==> src/rtl/lfsr_crypt_pkg.sv <==
// ---------------------------------------------------------------------------
// lfsr_crypt_pkg
// Shared definitions for the LFSR stream-cipher engine.
//   state_t : control FSM states
//   SPACE   : pad character written around the message in a frame
//   tap_of  : tap pattern lookup, index 0..8, unknown index returns no taps
//   par7    : parity over the 7 data bits of a cipher byte
// ---------------------------------------------------------------------------
package lfsr_crypt_pkg;

    typedef enum logic [1:0] {
        IDLE = 2'd0,
        LOAD = 2'd1,
        RUN  = 2'd2,
        DONE = 2'd3
    } state_t;

    localparam logic [7:0] SPACE = 8'h20;

    function automatic logic [6:0] tap_of(input logic [3:0] idx);
        logic [6:0] t;
        case (idx)
            4'd0:    t = 7'h60;
            4'd1:    t = 7'h48;
            4'd2:    t = 7'h78;
            4'd3:    t = 7'h72;
            4'd4:    t = 7'h6A;
            4'd5:    t = 7'h69;
            4'd6:    t = 7'h5C;
            4'd7:    t = 7'h7E;
            4'd8:    t = 7'h7B;
            default: t = 7'h00;
        endcase
        return t;
    endfunction

    function automatic logic par7(input logic [6:0] v);
        return ^v;
    endfunction

endpackage

==> src/rtl/lfsr_crypt_engine_if.sv <==
// ---------------------------------------------------------------------------
// lfsr_crypt_engine_if
// Byte streams of the engine: source (in_*) and result (out_*), both
// valid/ready handshakes.
//   master : the environment (drives source, accepts results)
//   slave  : the engine
// ---------------------------------------------------------------------------
interface lfsr_crypt_engine_if;
    logic       in_valid;
    logic [7:0] in_data;
    logic       in_ready;
    logic       out_valid;
    logic [7:0] out_data;
    logic       out_ready;

    modport master (
        output in_valid, in_data, out_ready,
        input  in_ready, out_valid, out_data
    );

    modport slave (
        input  in_valid, in_data, out_ready,
        output in_ready, out_valid, out_data
    );
endinterface

==> src/rtl/lfsr_gen.sv <==
// ---------------------------------------------------------------------------
// lfsr_gen
// Keystream LFSR register: s_next = {s[W-2:0], ^(s & taps)}.
//   clk, init_n : clock, synchronous active-low reset (state -> 0)
//   i_load      : load i_seed (wins over i_adv)
//   i_seed      : seed value
//   i_adv       : step the register once
//   i_sel       : tap-pattern index
//   o_state     : current state
//   o_next      : state after one step (lets the caller look ahead)
// ---------------------------------------------------------------------------
module lfsr_gen
    import lfsr_crypt_pkg::*;
#(
    parameter int LFSR_W = 7
) (
    input  logic              clk,
    input  logic              init_n,
    input  logic              i_load,
    input  logic [LFSR_W-1:0] i_seed,
    input  logic              i_adv,
    input  logic [3:0]        i_sel,
    output logic [LFSR_W-1:0] o_state,
    output logic [LFSR_W-1:0] o_next
);
    logic [LFSR_W-1:0] r_lfsr;
    logic [6:0]        w_tap7;
    logic [LFSR_W-1:0] w_taps;

    assign w_tap7  = tap_of(i_sel);
    assign w_taps  = LFSR_W'(w_tap7);
    assign o_next  = {r_lfsr[LFSR_W-2:0], ^(r_lfsr & w_taps)};
    assign o_state = r_lfsr;

    // LFSR state register: reset, load or step
    always_ff @(posedge clk) begin
        if (!init_n) begin
            r_lfsr <= '0;
        end else if (i_load) begin
            r_lfsr <= i_seed;
        end else if (i_adv) begin
            r_lfsr <= o_next;
        end else begin
            r_lfsr <= r_lfsr;
        end
    end
endmodule

==> src/rtl/lfsr_crypt_engine.sv <==
// ---------------------------------------------------------------------------
// lfsr_crypt_engine
// Frames and encrypts a message with an LFSR keystream, or decrypts a frame.
//   clk, init_n : clock, synchronous active-low reset
//   bgn         : start request (IDLE / DONE)
//   mode        : 0 encrypt, 1 decrypt
//   pt_no       : tap-pattern index
//   lfsr_init   : seed (0 is replaced by 1)
//   pre_length  : leading pad bytes
//   msg_len     : message characters (encrypt)
//   s_if        : source / result byte streams
//   ack         : run complete (DONE)
//   cfg_err     : illegal pt_no at start
//   par_err     : sticky decrypt parity failure
//   err_cnt     : decrypt parity failures, saturating
// ---------------------------------------------------------------------------
module lfsr_crypt_engine
    import lfsr_crypt_pkg::*;
#(
    parameter int LFSR_W    = 7,
    parameter int FRAME_LEN = 64,
    parameter int MAX_MSG   = 49,
    parameter int NUM_PTRN  = 9
) (
    input  logic               clk,
    input  logic               init_n,
    input  logic               bgn,
    input  logic               mode,
    input  logic [3:0]         pt_no,
    input  logic [LFSR_W-1:0]  lfsr_init,
    input  logic [7:0]         pre_length,
    input  logic [5:0]         msg_len,
    lfsr_crypt_engine_if.slave s_if,
    output logic               ack,
    output logic               cfg_err,
    output logic               par_err,
    output logic [6:0]         err_cnt
);
    localparam logic [7:0] FRAME_B = 8'(FRAME_LEN);
    localparam logic [7:0] MAX_B   = 8'(MAX_MSG);
    localparam logic [3:0] NPTRN_B = 4'(NUM_PTRN);

    state_t            r_state, w_state_nxt;
    logic              r_mode;
    logic [3:0]        r_pt;
    logic [7:0]        r_pre, r_msg_end, r_idx;
    logic              r_out_valid;
    logic [7:0]        r_out_data;
    logic              r_cfg_err, r_par_err;
    logic [6:0]        r_err_cnt;

    logic [7:0]        w_msg_clip, w_msg_eff;
    logic [8:0]        w_sum;
    logic [LFSR_W-1:0] w_seed, w_lfsr, w_lfsr_nxt, w_ks;
    logic [6:0]        w_ks7, w_p7, w_c7;
    logic [7:0]        w_byte;
    logic              w_run, w_in_msg, w_space, w_in_rdy, w_in_hs, w_out_hs;
    logic              w_gen, w_emit, w_adv, w_last, w_bad, w_load;

    assign w_seed = (lfsr_init == '0) ? {{(LFSR_W-1){1'b0}}, 1'b1} : lfsr_init;
    assign w_load = (r_state == LOAD);

    lfsr_gen #(.LFSR_W(LFSR_W)) u_gen (
        .clk     (clk),
        .init_n  (init_n),
        .i_load  (w_load),
        .i_seed  (w_seed),
        .i_adv   (w_adv),
        .i_sel   (r_pt),
        .o_state (w_lfsr),
        .o_next  (w_lfsr_nxt)
    );

    // Clip the requested message length so message plus pad fits the frame
    always_comb begin
        w_msg_clip = {2'b00, msg_len};
        w_msg_eff  = 8'd0;
        w_sum      = 9'd0;
        if ({2'b00, msg_len} > MAX_B) begin
            w_msg_clip = MAX_B;
        end else begin
            w_msg_clip = {2'b00, msg_len};
        end
        w_sum = {1'b0, pre_length} + {1'b0, w_msg_clip};
        if (pre_length >= FRAME_B) begin
            w_msg_eff = 8'd0;
        end else if (w_sum > {1'b0, FRAME_B}) begin
            w_msg_eff = FRAME_B - pre_length;
        end else begin
            w_msg_eff = w_msg_clip;
        end
    end

    // Byte-slot datapath: when a byte is produced, which key, what value
    always_comb begin
        w_run    = (r_state == RUN);
        w_in_msg = (r_idx >= r_pre) && (r_idx < r_msg_end);
        // result register free now, or emptied by this cycle's handshake
        w_space  = (r_idx < FRAME_B) && (!r_out_valid || s_if.out_ready);
        w_out_hs = init_n && r_out_valid && s_if.out_ready;
        w_in_rdy = 1'b0;
        w_gen    = 1'b0;
        w_emit   = 1'b0;
        w_ks     = w_lfsr;
        if (r_mode) begin
            w_in_rdy = init_n && w_run && w_space;
            w_gen    = w_run && w_space && s_if.in_valid;
            w_emit   = w_gen && (r_idx >= r_pre);
            w_ks     = w_lfsr;
        end else begin
            w_in_rdy = init_n && w_run && w_space && w_in_msg;
            w_gen    = w_run && w_space && (!w_in_msg || s_if.in_valid);
            w_emit   = w_gen;
            // the key steps on the result handshake; a byte built in that
            // same cycle must already use the stepped key
            w_ks     = w_out_hs ? w_lfsr_nxt : w_lfsr;
        end
        w_in_hs = w_in_rdy && s_if.in_valid;
        w_adv   = w_run && (r_mode ? w_in_hs : w_out_hs);
        w_ks7   = 7'(w_ks);
        w_p7    = (!r_mode && !w_in_msg) ? SPACE[6:0] : s_if.in_data[6:0];
        w_c7    = w_p7 ^ w_ks7;
        w_byte  = r_mode ? {1'b0, w_c7} : {par7(w_c7), w_c7};
        w_last  = w_run && (r_idx >= FRAME_B) && (!r_out_valid || s_if.out_ready);
        w_bad   = r_mode && w_in_hs && (s_if.in_data[7] != par7(s_if.in_data[6:0]));
    end

    // FSM next state
    always_comb begin
        w_state_nxt = r_state;
        case (r_state)
            IDLE:    w_state_nxt = bgn ? LOAD : IDLE;
            LOAD:    w_state_nxt = (pt_no >= NPTRN_B) ? DONE : RUN;
            RUN:     w_state_nxt = w_last ? DONE : RUN;
            DONE:    w_state_nxt = bgn ? LOAD : DONE;
            default: w_state_nxt = IDLE;
        endcase
    end

    // FSM state register
    always_ff @(posedge clk) begin
        if (!init_n) begin
            r_state <= IDLE;
        end else begin
            r_state <= w_state_nxt;
        end
    end

    // Configuration latch, frame index, result register and error status
    always_ff @(posedge clk) begin
        if (!init_n) begin
            r_mode      <= 1'b0;
            r_pt        <= 4'd0;
            r_pre       <= 8'd0;
            r_msg_end   <= 8'd0;
            r_idx       <= 8'd0;
            r_out_valid <= 1'b0;
            r_out_data  <= 8'h00;
            r_cfg_err   <= 1'b0;
            r_par_err   <= 1'b0;
            r_err_cnt   <= 7'd0;
        end else begin
            case (r_state)
                IDLE, DONE: begin
                    if (bgn) begin
                        r_cfg_err <= 1'b0;
                        r_par_err <= 1'b0;
                        r_err_cnt <= 7'd0;
                    end
                end
                LOAD: begin
                    r_mode      <= mode;
                    r_pt        <= pt_no;
                    r_pre       <= pre_length;
                    r_msg_end   <= pre_length + w_msg_eff;
                    r_idx       <= 8'd0;
                    r_out_valid <= 1'b0;
                    r_cfg_err   <= (pt_no >= NPTRN_B);
                end
                RUN: begin
                    if (w_gen) begin
                        r_idx <= r_idx + 8'd1;
                    end
                    if (w_emit) begin
                        r_out_valid <= 1'b1;
                        r_out_data  <= w_byte;
                    end else if (w_out_hs) begin
                        r_out_valid <= 1'b0;
                    end
                    if (w_bad) begin
                        r_par_err <= 1'b1;
                        if (r_err_cnt != 7'h7F) begin
                            r_err_cnt <= r_err_cnt + 7'd1;
                        end
                    end
                end
                default: begin
                    r_out_valid <= 1'b0;
                end
            endcase
        end
    end

    // valid/ready are masked while init_n is low so no transfer completes
    assign s_if.in_ready  = w_in_rdy;
    assign s_if.out_valid = r_out_valid && init_n;
    assign s_if.out_data  = r_out_data;
    assign ack            = (r_state == DONE);
    assign cfg_err        = r_cfg_err;
    assign par_err        = r_par_err;
    assign err_cnt        = r_err_cnt;
endmodule

==> src/flat_wrapper.sv <==
// flat-port wrapper written by rule: the top's interface ports become plain ports
module lfsr_crypt_engine_flat import lfsr_crypt_pkg::*;
#(
    parameter int LFSR_W    = 7,
    parameter int FRAME_LEN = 64,
    parameter int MAX_MSG   = 49,
    parameter int NUM_PTRN  = 9
)
  (clk, init_n, bgn, mode, pt_no, lfsr_init, pre_length, msg_len, ack, cfg_err, par_err, err_cnt, s_if_in_valid, s_if_in_data, s_if_out_ready, s_if_in_ready, s_if_out_valid, s_if_out_data);
  lfsr_crypt_engine_if s_if_i ();
  input  logic clk;
  input  logic init_n;
  input  logic bgn;
  input  logic mode;
  input  logic [3:0] pt_no;
  input  logic [LFSR_W-1:0] lfsr_init;
  input  logic [7:0] pre_length;
  input  logic [5:0] msg_len;
  output logic ack;
  output logic cfg_err;
  output logic par_err;
  output logic [6:0] err_cnt;
  input wire logic [$bits(s_if_i.in_valid)-1:0] s_if_in_valid;
  input wire logic [$bits(s_if_i.in_data)-1:0] s_if_in_data;
  input wire logic [$bits(s_if_i.out_ready)-1:0] s_if_out_ready;
  output wire logic [$bits(s_if_i.in_ready)-1:0] s_if_in_ready;
  output wire logic [$bits(s_if_i.out_valid)-1:0] s_if_out_valid;
  output wire logic [$bits(s_if_i.out_data)-1:0] s_if_out_data;
  assign s_if_i.in_valid = s_if_in_valid;
  assign s_if_i.in_data = s_if_in_data;
  assign s_if_i.out_ready = s_if_out_ready;
  assign s_if_in_ready = s_if_i.in_ready;
  assign s_if_out_valid = s_if_i.out_valid;
  assign s_if_out_data = s_if_i.out_data;
  lfsr_crypt_engine #(.LFSR_W(LFSR_W), .FRAME_LEN(FRAME_LEN), .MAX_MSG(MAX_MSG), .NUM_PTRN(NUM_PTRN)) u_core (.clk(clk), .init_n(init_n), .bgn(bgn), .mode(mode), .pt_no(pt_no), .lfsr_init(lfsr_init), .pre_length(pre_length), .msg_len(msg_len), .s_if(s_if_i), .ack(ack), .cfg_err(cfg_err), .par_err(par_err), .err_cnt(err_cnt));
endmodule
==> config.mk <==
export PLATFORM = asap7
export DESIGN_NAME = lfsr_crypt_engine_flat
export DESIGN_NICKNAME = d
export VERILOG_FILES = /design/src/rtl/lfsr_crypt_pkg.sv /design/src/rtl/lfsr_crypt_engine_if.sv /design/src/rtl/lfsr_gen.sv /design/src/rtl/lfsr_crypt_engine.sv /design/src/flat_wrapper.sv
export SDC_FILE = /design/constraint.sdc
export NUM_CORES = 1
export LEC_CHECK = 0
export BUFFER_PORTS_ARGS = -buffer_cell BUFx2_ASAP7_75t_R
export CAP_MARGIN = 20
export CORE_MARGIN = 2
export CORE_UTILIZATION = 30
export CORNER = TC
export DETAILED_ROUTE_END_ITERATION = 10
export GPL_TIMING_DRIVEN = 1
export MAX_ROUTING_LAYER = M5
export SYNTH_ARGS = -nofsm -noshare
export SYNTH_HDL_FRONTEND = slang
export SYNTH_SLANG_ARGS = --single-unit
==> constraint.sdc <==
# times in ps, capacitances in fF
create_clock -name clk -period 1280 [get_ports clk]
set_clock_uncertainty 10 [all_clocks]
set_input_delay 256 -clock clk [delete_from_list [all_inputs] [get_ports clk]]
set_output_delay 256 -clock clk [all_outputs]
set_load 2 [all_outputs]
==> impl_results.md, run 1 <==
* Synth-to-Final Area Change at 9.48%
* Max Cap Violations at 0
* Gp weighted congestion at 0.586
* Worst setup SP type: flop
* Die Y at 19.1 um
* Final setup violation count at 0
* Switching pwr at 0.0000549 W
* Pre-Repair DR Iteration Count at 4
* Vias in the first global route at 4619
* Pwr Total at 0.000179 W
* Switching Share at 30.7%
* CTS HTree Levels at 3
* Syn Std Cell Area at 68.4 um2
* CP max-delay cell: DFFHQNx1
* Initial cell density of the core at 30.7%
* Crit end category: output port
* Row count at 55
* RSZ-0062 raised after global routing: false
* Power share of the clock group at 23.1%
* Worst Path Max Fanout at 7
* Worst path max stage delay at 73 ps
* Syn. warnings at 1
* Power Density at 2390 nW/um2
* Tmin final at 711 ps
* Syn nets at 613
* Number of setup buffers added after CTS at 0
* Fin Hold WS at 46.4 ps
* IO Pins at 59
* Maximum VDD drop at 0.600 mV
* Final cell count without fillers at 724
* First DRT Iteration DRCs at 145
* Post-DRT Antenna Nets at 0
* Hpwl dp at 1.05 mm
* First-pass GRT wire length at 2.19 mm
* Critical Path, Cell by Cell: INVx1, NAND2x1, AO22x1, AO222x2, AO222x2, AOI22x1, AND4x1, OR2x2, AND3x1, BUFx2
* Comb power frac at 37.7%
* Vias per cell at 6.86
* P_leak at 65.9 nW
* Die width at 19.1 um
* Slew Limit Headroom at 59.3%
* FILL cells at 1069
* Num Clock Sinks at 62
* Clock slew at reported path FFs at 20 ps
* Die ar. at 365 um2
* Post-cts resize count at 0
* DRC violations left at 0
* Critical Path RT at 1014 ps
* Clock Tree Root: BUFx4
* Final setup TNS at 0 ps
* Grt total ovfl at 0
* CTS buffer count at 9
* Syn_area_per_cell at 0.119 um2
* CTS Hold Bufs at 0
* Post-synthesis sequential area ratio at 26.4%
* Fin nets at 651
* Asr flop ratio synth at 0%
* CTS Buffer Depth at 2
* Measured slew at the worst slew-check pin at 130 ps
* Routed length on M3 at 606 um
* Synth Instances at 573
* WS Path Type: reg2out
* Max Used Layer: M5
* Share of cells above drive strength 1 at 41.4%
* Worst path most repeated cell: AO222x2
* Status: finished clean
* M4 wire len at 107 um
* CP arrival at 445 ps
* Antenna cells at 0
* Final Max Tran Viols at 0
* WL final at 1.37 mm
* Port-buffer cells at 58
* Setup WS pre-CTS at 518 ps
* Int Power at 0.000124 W
* CTS tree: done
* Synth Register Bits at 62
* Hold WC Path Type: reg2reg
* Largest net degree at the start of global routing at 54
* Core area at 223 um2
* Final hold violation count at 0
* Fmax at 1410 MHz
* Clock Latency Late Sink at 62 ps
* Cell count after placement at 710
* Wire per inst at 1.89 um
* Post-synth top flop: DFFHQNx1
* Wire length on M2 at 619 um
* Sequential share of power at 39.2%
* Final setup margin at 569 ps
* Fin crit share at 55.6%
* Gr usage total at 5.84%
* Synth cell types at 39
* DR vias at 4966
## cell usage in the layout (no fill, tap or decap), drive strengths merged, types with 12 or more instances in the layout
master / synthesis / routed
AOI21: 13 / 13
XNOR2: 33 / 33
OA211: 37 / 37
AND3: 24 / 24
XOR2: 12 / 12
NAND2: 37 / 37
AO21: 36 / 36
BUF: 33 / 74
OR3: 34 / 34
NOR2: 32 / 32
AND2: 36 / 36
OA21: 36 / 36
INV: 69 / 69
DFFHQN: 62 / 62
## final cells by class
class	instances	area, um2	share of cell area (%)
Sequential cell	62	18.1	24.1
Timing Repair Buffer	60	4.40	5.88
Clock buffer	14	1.59	2.12
Multi-Input combinational cell	409	44.6	59.5
Tap cell	110	3.21	4.28
Inverter	69	3.02	4.03
## critical path: cells and delay by family (launching register included)
family / cells / cell delay, ps
AO/OA/AOI/OAI: 4 / 134
buffers and inverters: 2 / 54
flip-flops: 1 / 73
AND/OR/NAND/NOR: 4 / 119
## path summary, 6_finish.rpt
kind | from | slack [ps] | cells after the start | endpoint
setup / recovery | u_core.r_idx[1] | 569 | 10 | s_if_in_ready
hold / removal | u_core.err_cnt[6] | 46 | 1 | u_core.err_cnt[6]
setup reg to reg | u_core.r_state[1] | 752 | 12 | u_core.err_cnt[2]
hold reg to reg | u_core.err_cnt[6] | 46 | 1 | u_core.err_cnt[6]
## power by group through the flow
stage | Clock (W) | Combinational (W) | Sequential (W)
2_1_floorplan | 0 | 0.0000615 | 0.0000715
3_3_place_gp | 0 | 0.0000672 | 0.0000725
3_5_place_dp | 0 | 0.0000677 | 0.0000726
4_1_cts | 0.0000420 | 0.0000678 | 0.0000703
5_1_grt | 0.0000442 | 0.0000708 | 0.0000705
6_report | 0.0000413 | 0.0000675 | 0.0000703
## Yosys cell counts (9+ instances only)
library cell,count,area (um2)
INVx1,69,3.02
DFFHQNx1,62,18.1
OA211x2,37,4.32
AND2x2,36,3.15
NAND2x1,36,3.15
OA21x2,36,3.67
AO21x1,35,3.06
OR3x1,34,2.97
NOR2x1,32,2.80
XNOR2x2,31,4.97
BUFx2,28,2.04
AND3x1,24,2.10
AOI21x1,13,1.52
XOR2x2,12,1.92
OR2x2,11,0.962
OAI21x1,9,1.05
## metal layers
| layer | GRT usage (%) | vias up |
|---|---|---|
| M1 | - | 2042 |
| M2 | 10.7 | 2682 |
| M3 | 8.01 | 212 |
| M4 | 1.89 | 30 |
| M5 | 1.41 | 0 |
| M6 | - | 0 |
| M7 | - | - |
## state kept, by name, summed over array words and instances (netlist names)
name	flops
u_core.cfg_err	1
u_core.err_cnt	7
u_core.par_err	1
u_core.r_idx	8
u_core.r_mode	1
u_core.r_msg_end	8
u_core.r_out_valid	1
u_core.r_pre	7
u_core.r_pt	4
u_core.r_state	2
u_core.s_if.out_data	8
u_core.u_gen.o_state	7
u_core.u_gen.w_tap7	7
## per-stage QoR
stage,utilization (%),cell area [um2]
3_5_place_dp,32.9,73.3
3_3_place_gp,32.9,73.3
5_1_grt,33.6,74.9
2_1_floorplan,-,68.4
6_report,33.6,74.9
4_1_cts,33.6,74.9
## cell families after synthesis
group / after synthesis / share of synthesized area [%]
xor+xnor: 45 / 10.6
fa+ha+maj: 6 / 1.26
buf+inv: 102 / 8.38
compound gates: 162 / 27.4
simple gates: 196 / 26.0
flops: 62 / 26.4
Power figures use the tool's default switching activity.
==> run 2, diff against run 1 <==
- ABC_AREA: unset -> 1
- clock period: 1280 -> 600 ps (I/O delays scaled with it)
==> run 2 against run 1 <==
Via count decreased by 8.4%. Clock power increased to 3.1 times the previous value. Sequential share of layout area fell by 0.25 points. Combinational power grew to 3.2 times the previous value.
==> impl_results.md, run 2 <==
* Status: finished clean (unchanged)
* Syn. warnings at 1 (unchanged)
* Tmin final at 495 ps
* Global route hottest layer: M2 (unchanged)
* Syn Std Cell Area at 66.6 um2 (was 68.4 um2)
* Clock Tree Root: BUFx4 (unchanged)
* First DRT Iteration DRCs at 77 (was 145)
* Max Cap Violations at 0 (unchanged)
* Worst path most repeated cell: OAI21x1 (was AO222x2)
* Top delay family on crit path: compound AO/OA/AOI/OAI gates (unchanged)
* Final setup violation count at 0 (unchanged)
* Initial cell density of the core at 30.9% (was 30.7%)
* Crit end category: output port (unchanged)
* CTS Hold Bufs at 0 (unchanged)
* FF-to-FF Start: u_core.r_state[1] (unchanged)
* Worst setup SP type: flop (unchanged)
* FF-to-FF End: u_core.u_gen.w_tap7[3] (was u_core.err_cnt[2])
* WL final at 1.27 mm (was 1.37 mm)
* Synth cell types at 37 (was 39)
* Pre-Repair DR Iteration Count at 4 (unchanged)
* Final Max Tran Viols at 0 (unchanged)
* CTS buffer count at 9 (unchanged)
* DRC violations left at 0 (unchanged)
* Worst Path Max Fanout at 8 (was 7)
* R2R depth at 10 (was 12)
* CP max-delay cell: DFFHQNx1 (unchanged)
* Largest net degree at the start of global routing at 29 (was 54)
* Synth Instances at 576 (was 573)
* Syn_area_per_cell at 0.116 um2 (was 0.119 um2)
* Grt total ovfl at 0 (unchanged)
* CP arrival at 365 ps (was 445 ps)
* M2 Resource Use GR at 10.7% (about the same)
* CTS tree: done (unchanged)
* Hpwl dp at 1.06 mm (was 1.05 mm)
* Gr usage total at 5.62% (was 5.84%)
* Vias in the first global route at 4193 (was 4619)
* Hold WC Path Type: reg2reg (unchanged)
* Post-cts resize count at 0 (unchanged)
* Synth area leaders: DFFHQNx1, XOR2x2, NOR2x1 (was DFFHQNx1, XNOR2x2, OA211x2)
* Core area at 216 um2 (was 223 um2)
* Synth Register Bits at 62 (unchanged)
* Wire per inst at 1.70 um (was 1.89 um)
* Synth area leader: DFFHQNx1 (unchanged)
* Global Route M3 Usage at 7.48% (was 8.01%)
* Clock Latency Late Sink at 63 ps (was 62 ps)
* First-pass GRT wire length at 2.03 mm (was 2.19 mm)
* WS Path Type: reg2out (unchanged)
* Die Y at 18.9 um (was 19.1 um)
* Most common cell in the netlist: INVx1 (unchanged)
* Fmax at 2020 MHz
* Post-DRT Antenna Nets at 0 (unchanged)
* Fin crit share at 82.4%
* CTS HTree Levels at 3 (unchanged)
* Die ar. at 357 um2 (was 365 um2)
* Fin Hold WS at 43.6 ps (was 46.4 ps)
* Critical Path, Cell by Cell: INVx1, NOR2x1, MAJx2, OAI21x1, AO21x1, AOI21x1, OAI21x1, OAI21x1, AND3x1, BUFx2 (was INVx1, NAND2x1, AO22x1, AO222x2, AO222x2, AOI22x1, AND4x1, OR2x2, AND3x1, BUFx2)
* Most frequent cells in the layout: INVx1, DFFHQNx1, BUFx2 (unchanged)
* IO Pins at 59 (unchanged)
* Row count at 54 (was 55)
* Most common cell after layout, fill and taps aside: INVx1 (unchanged)
* FILL cells at 1079 (was 1069)
* Final hold violation count at 0 (unchanged)
* M4 GRT Util at 1.73% (was 1.89%)
* Antenna cells at 0 (unchanged)
* DR vias at 4547 (was 4966)
* Port-buffer cells at 58 (unchanged)
* Critical Path RT at 470 ps (was 1014 ps)
* Power Density at 6760 nW/um2 (was 2390 nW/um2)
* Asr flop ratio synth at 0% (unchanged)
* Hold_sp: u_core.s_if.out_data[6] (was u_core.err_cnt[6])
* Gp weighted congestion at 0.595 (was 0.586)
* Final setup TNS at 0 ps (unchanged)
* P_leak at 63.9 nW (was 65.9 nW)
* Post-synth top area share at 27.2% (was 26.4%)
* Min-Delay Path Depth at 1 (unchanged)
* Fin nets at 675 (was 651)
* Post-synthesis sequential area ratio at 27.2% (was 26.4%)
* Slew Limit Headroom at 49.0% (was 59.3%)
* Vias per cell at 6.08 (was 6.86)
* Post-synth top flop: DFFHQNx1 (unchanged)
* Measured slew at the worst slew-check pin at 163 ps (was 130 ps)
* Syn nets at 616 (was 613)
* Num Clock Sinks at 62 (unchanged)
* Number of setup buffers added after CTS at 0 (unchanged)
* Synth-to-Final Area Change at 13.7% (was 9.48%)
* Share of cells above drive strength 1 at 31.1% (was 41.4%)
* Top cells by instance count after synthesis: INVx1, DFFHQNx1, NOR2x1, NAND2x1, AO21x1 (was INVx1, DFFHQNx1, OA211x2)
* Clock slew at reported path FFs at 21 ps (was 20 ps)
* CTS Buffer Depth at 2 (unchanged)
* Maximum VDD drop at 2.43 mV (was 0.600 mV)
* Hold worst-path end: u_core.s_if.out_data[6] (was u_core.err_cnt[6])
* R2R setup slack at 154 ps (was 752 ps)
* Worst path max stage delay at 65 ps (was 73 ps)
* Die width at 18.9 um (was 19.1 um)
* Buf+Inv Stages, Crit Path at 2 (unchanged)
* RSZ-0062 raised after global routing: false (unchanged)
## run 2: layout make-up
class | count | area (um2) | area share, %
clock buffer | 14 | 2.42 | 3.20
clock inverter | 2 | 0.146 | 0.193
inverter | 103 | 4.56 | 6.03
multi-input combinational | 395 | 42.6 | 56.3
sequential | 62 | 18.1 | 23.9
tap | 108 | 3.15 | 4.16
timing repair buffer | 64 | 4.75 | 6.28
## run 2: kinds of logic (layout without fill, tap and decap cells)
logic type,count (synthesis),after routing,share of synthesized area (%)
fa+ha+maj,4,4,0.898
compound gates,172,172,28.4
xor+xnor,40,40,9.66
buf+inv,119,183,8.89
simple gates,179,179,24.9
flops,62,62,27.2
## run 2: power breakdown
part | switching [W] | total (W) | internal [W]
clock network | 0.0000477 | 0.000130 | 0.0000824
logic | 0.000107 | 0.000213 | 0.000106
registers | 0.0000151 | 0.000168 | 0.000153
## run 2: layer usage
layer	vias to the layer above	wire, um
M7	-	0
M6	0	0
M5	0	35
M4	27	95
M3	156	532
M2	2379	606
M1	1985	-
## run 2: how the worst max path moves through the flow
stage / from / slack, ps / depth (start not counted) / to
final: u_core.r_idx[0] / 105 / 10 / s_if_in_ready
after global routing: u_core.r_idx[0] / 88 / 10 / s_if_in_ready
after CTS: u_core.r_idx[0] / 100 / 10 / s_if_in_ready
after detailed placement: msg_len[4] / 38 / 19 / u_core.r_msg_end[4]
after global placement: msg_len[4] / 42 / 20 / u_core.r_msg_end[6]
after floorplan: pre_length[1] / 59 / 17 / u_core.r_msg_end[4]
## run 2: through the flow
stage	std cells	cell area [um2]	total power, W	setup WS (ps)	util [%]
6_report	748	75.7	0.000512	105	35.1
5_1_grt	748	75.7	0.000530	87.7	35.1
4_1_cts	748	75.7	0.000515	100	35.1
3_5_place_dp	732	73.1	0.000389	38.4	33.9
3_3_place_gp	732	73.1	0.000388	42.5	33.9
2_1_floorplan	576	66.6	0.000360	58.6	-
==> run 3, diff against run 2 <==
- clock period: 600 -> 490 ps (I/O delays scaled with it)
==> run 3 against run 2 <==
Cell area rose by 3.7%. Utilization is 1.3 points higher. Hold slack barely moved. Die area unchanged.
==> impl_results.md, run 3 (synthesis gave the netlist of run 2 again) <==
* Share of cells above drive strength 1 at 35.6% (was 31.1%)
* Antenna cells at 0 (unchanged)
* Post-DRT Antenna Nets at 0 (unchanged)
* Status: finished clean (unchanged)
* Die ar. at 357 um2 (unchanged)
* Die Y at 18.9 um (unchanged)
* Power Density at 7480 nW/um2 (was 6760 nW/um2)
* Most frequent cells in the layout: INVx1, DFFHQNx1, BUFx2 (unchanged)
* Final cell count without fillers at 787 (was 748)
* Fin nets at 715 (was 675)
* Pre-Repair DR Iteration Count at 4 (unchanged)
* Slew Limit Headroom at 69.7% (was 49.0%)
* Most common cell after layout, fill and taps aside: INVx1 (unchanged)
* Tmin final at 435 ps
* CTS tree: done (unchanged)
* CTS Buffer Depth at 2 (unchanged)
* IO Pins at 59 (unchanged)
* Clock Tree Root: BUFx4 (unchanged)
* CTS HTree Levels at 3 (unchanged)
* Critical Path RT at 528 ps (was 470 ps)
* Gp weighted congestion at 0.593 (was 0.595)
* Clock Latency Late Sink at 62 ps (was 63 ps)
* Wire per inst at 1.66 um (was 1.70 um)
* Max Cap Violations at 0 (unchanged)
* Final setup TNS at 0 ps (unchanged)
* Crit end category: flop (was output port)
* Clock slew at reported path FFs at 21 ps (about the same)
* FILL cells at 1110 (was 1079)
* Final hold violation count at 0 (unchanged)
* Vias in the first global route at 4411 (was 4193)
* CTS Hold Bufs at 0 (unchanged)
* DR vias at 4738 (was 4547)
* Final Max Tran Viols at 0 (unchanged)
* CTS buffer count at 9 (unchanged)
* Hold WC Path Type: reg2reg (unchanged)
* Grt total ovfl at 0 (unchanged)
* First DRT Iteration DRCs at 38 (was 77)
* DRC violations left at 0 (unchanged)
* P_leak at 67.4 nW (was 63.9 nW)
* First-pass GRT wire length at 2.12 mm (was 2.03 mm)
* RSZ-0062 raised after global routing: false (unchanged)
* Fin Hold WS at 43.6 ps (about the same)
* Die width at 18.9 um (unchanged)
* Hpwl dp at 1.10 mm (was 1.06 mm)
* Gr usage total at 5.86% (was 5.62%)
* Fmax at 2300 MHz
* Vias per cell at 6.02 (was 6.08)
* Initial cell density of the core at 30.9% (unchanged)
* Worst Path Max Fanout at 6 (was 8)
* Pwr Total at 0.000587 W (was 0.000512 W)
* Worst setup SP type: primary input (was flop)
* Measured slew at the worst slew-check pin at 97.0 ps (was 163 ps)
* WL final at 1.31 mm (was 1.27 mm)
* Largest net degree at the start of global routing at 29 (unchanged)
* WS Path Type: in2reg (was reg2out)
* Row count at 54 (unchanged)
* Num Clock Sinks at 62 (unchanged)
* Core area at 216 um2 (unchanged)
* Maximum VDD drop at 2.39 mV (was 2.43 mV)
* Fin crit share at 88.8%
* Synth-to-Final Area Change at 17.9% (was 13.7%)
* CP arrival at 473 ps (was 365 ps)
* Port-buffer cells at 58 (unchanged)
* Final setup violation count at 0 (unchanged)
* Cell count after placement at 771 (was 732)
run 3: final timing paths:
kind / start / to / slack, ps / cells past startpoint
max: msg_len[5] / u_core.r_msg_end[6] / 55 / 20
min: u_core.s_if.out_data[3] / u_core.s_if.out_data[3] / 44 / 1
max reg2reg: u_core.r_state[0] / u_core.u_gen.o_state[0] / 55 / 13
min reg2reg: u_core.s_if.out_data[3] / u_core.s_if.out_data[3] / 44 / 1
run 3: final cells by class:
class                      instances  area (um2)  share of cell area (%)
clock buffer                      15        1.57                    2.01
multi-input combinational        395        42.7                    54.5
inverter                         103        4.61                    5.87
timing repair buffer             104        8.31                    10.6
sequential                        62        18.1                    23.0
tap                              108        3.15                    4.01
run 3: what timing repair did:
action                                  CTS  global route
gates resized for setup                   0             0
setup buffers                             0             1
endpoints found under the setup margin    0             1
run 3: report_power, final:
group	internal [W]	switching (W)	total [W]
registers	0.000188	0.0000184	0.000207
clock network	0.0000548	0.0000518	0.000107
logic	0.000140	0.000134	0.000274
run 3: per-stage QoR:
step / cell area, um2 / util, % / worst slack [ps]
final: 78.5 / 36.4 / 54.9
after global routing: 78.5 / 36.4 / 34.1
after CTS: 78.4 / 36.3 / 12.9
after detailed placement: 76.8 / 35.6 / -16.4
after global placement: 76.8 / 35.6 / -11.4
after floorplan: 66.9 / - / -26.5
run 3: worst max-delay path: stages:
cell and delay [ps]:
BUFx2 21, NAND2x2 26, NAND2x1 18, NOR2x1 18, NOR2x1 17, OAI21x1 14
NAND2x1 13, OAI21x1 14, XNOR2x2 38, NAND2x1 15, AOI21x1 19, AOI21x1 18
AND2x2 28, FAx1 19, INVx1 16, AND3x1 28, OAI21x1 15, INVx1 14
NAND2x1 10, AOI21x1 12
run 3: metal layers:
| layer | track usage (%) | up-vias | wire length [um] |
|---|---|---|---|
| M7 | - | - | 0 |
| M6 | - | 0 | 0 |
| M5 | 1.68 | 0 | 45 |
| M4 | 1.52 | 32 | 97 |
| M3 | 7.68 | 176 | 549 |
| M2 | 11.3 | 2466 | 613 |
| M1 | - | 2064 | - |
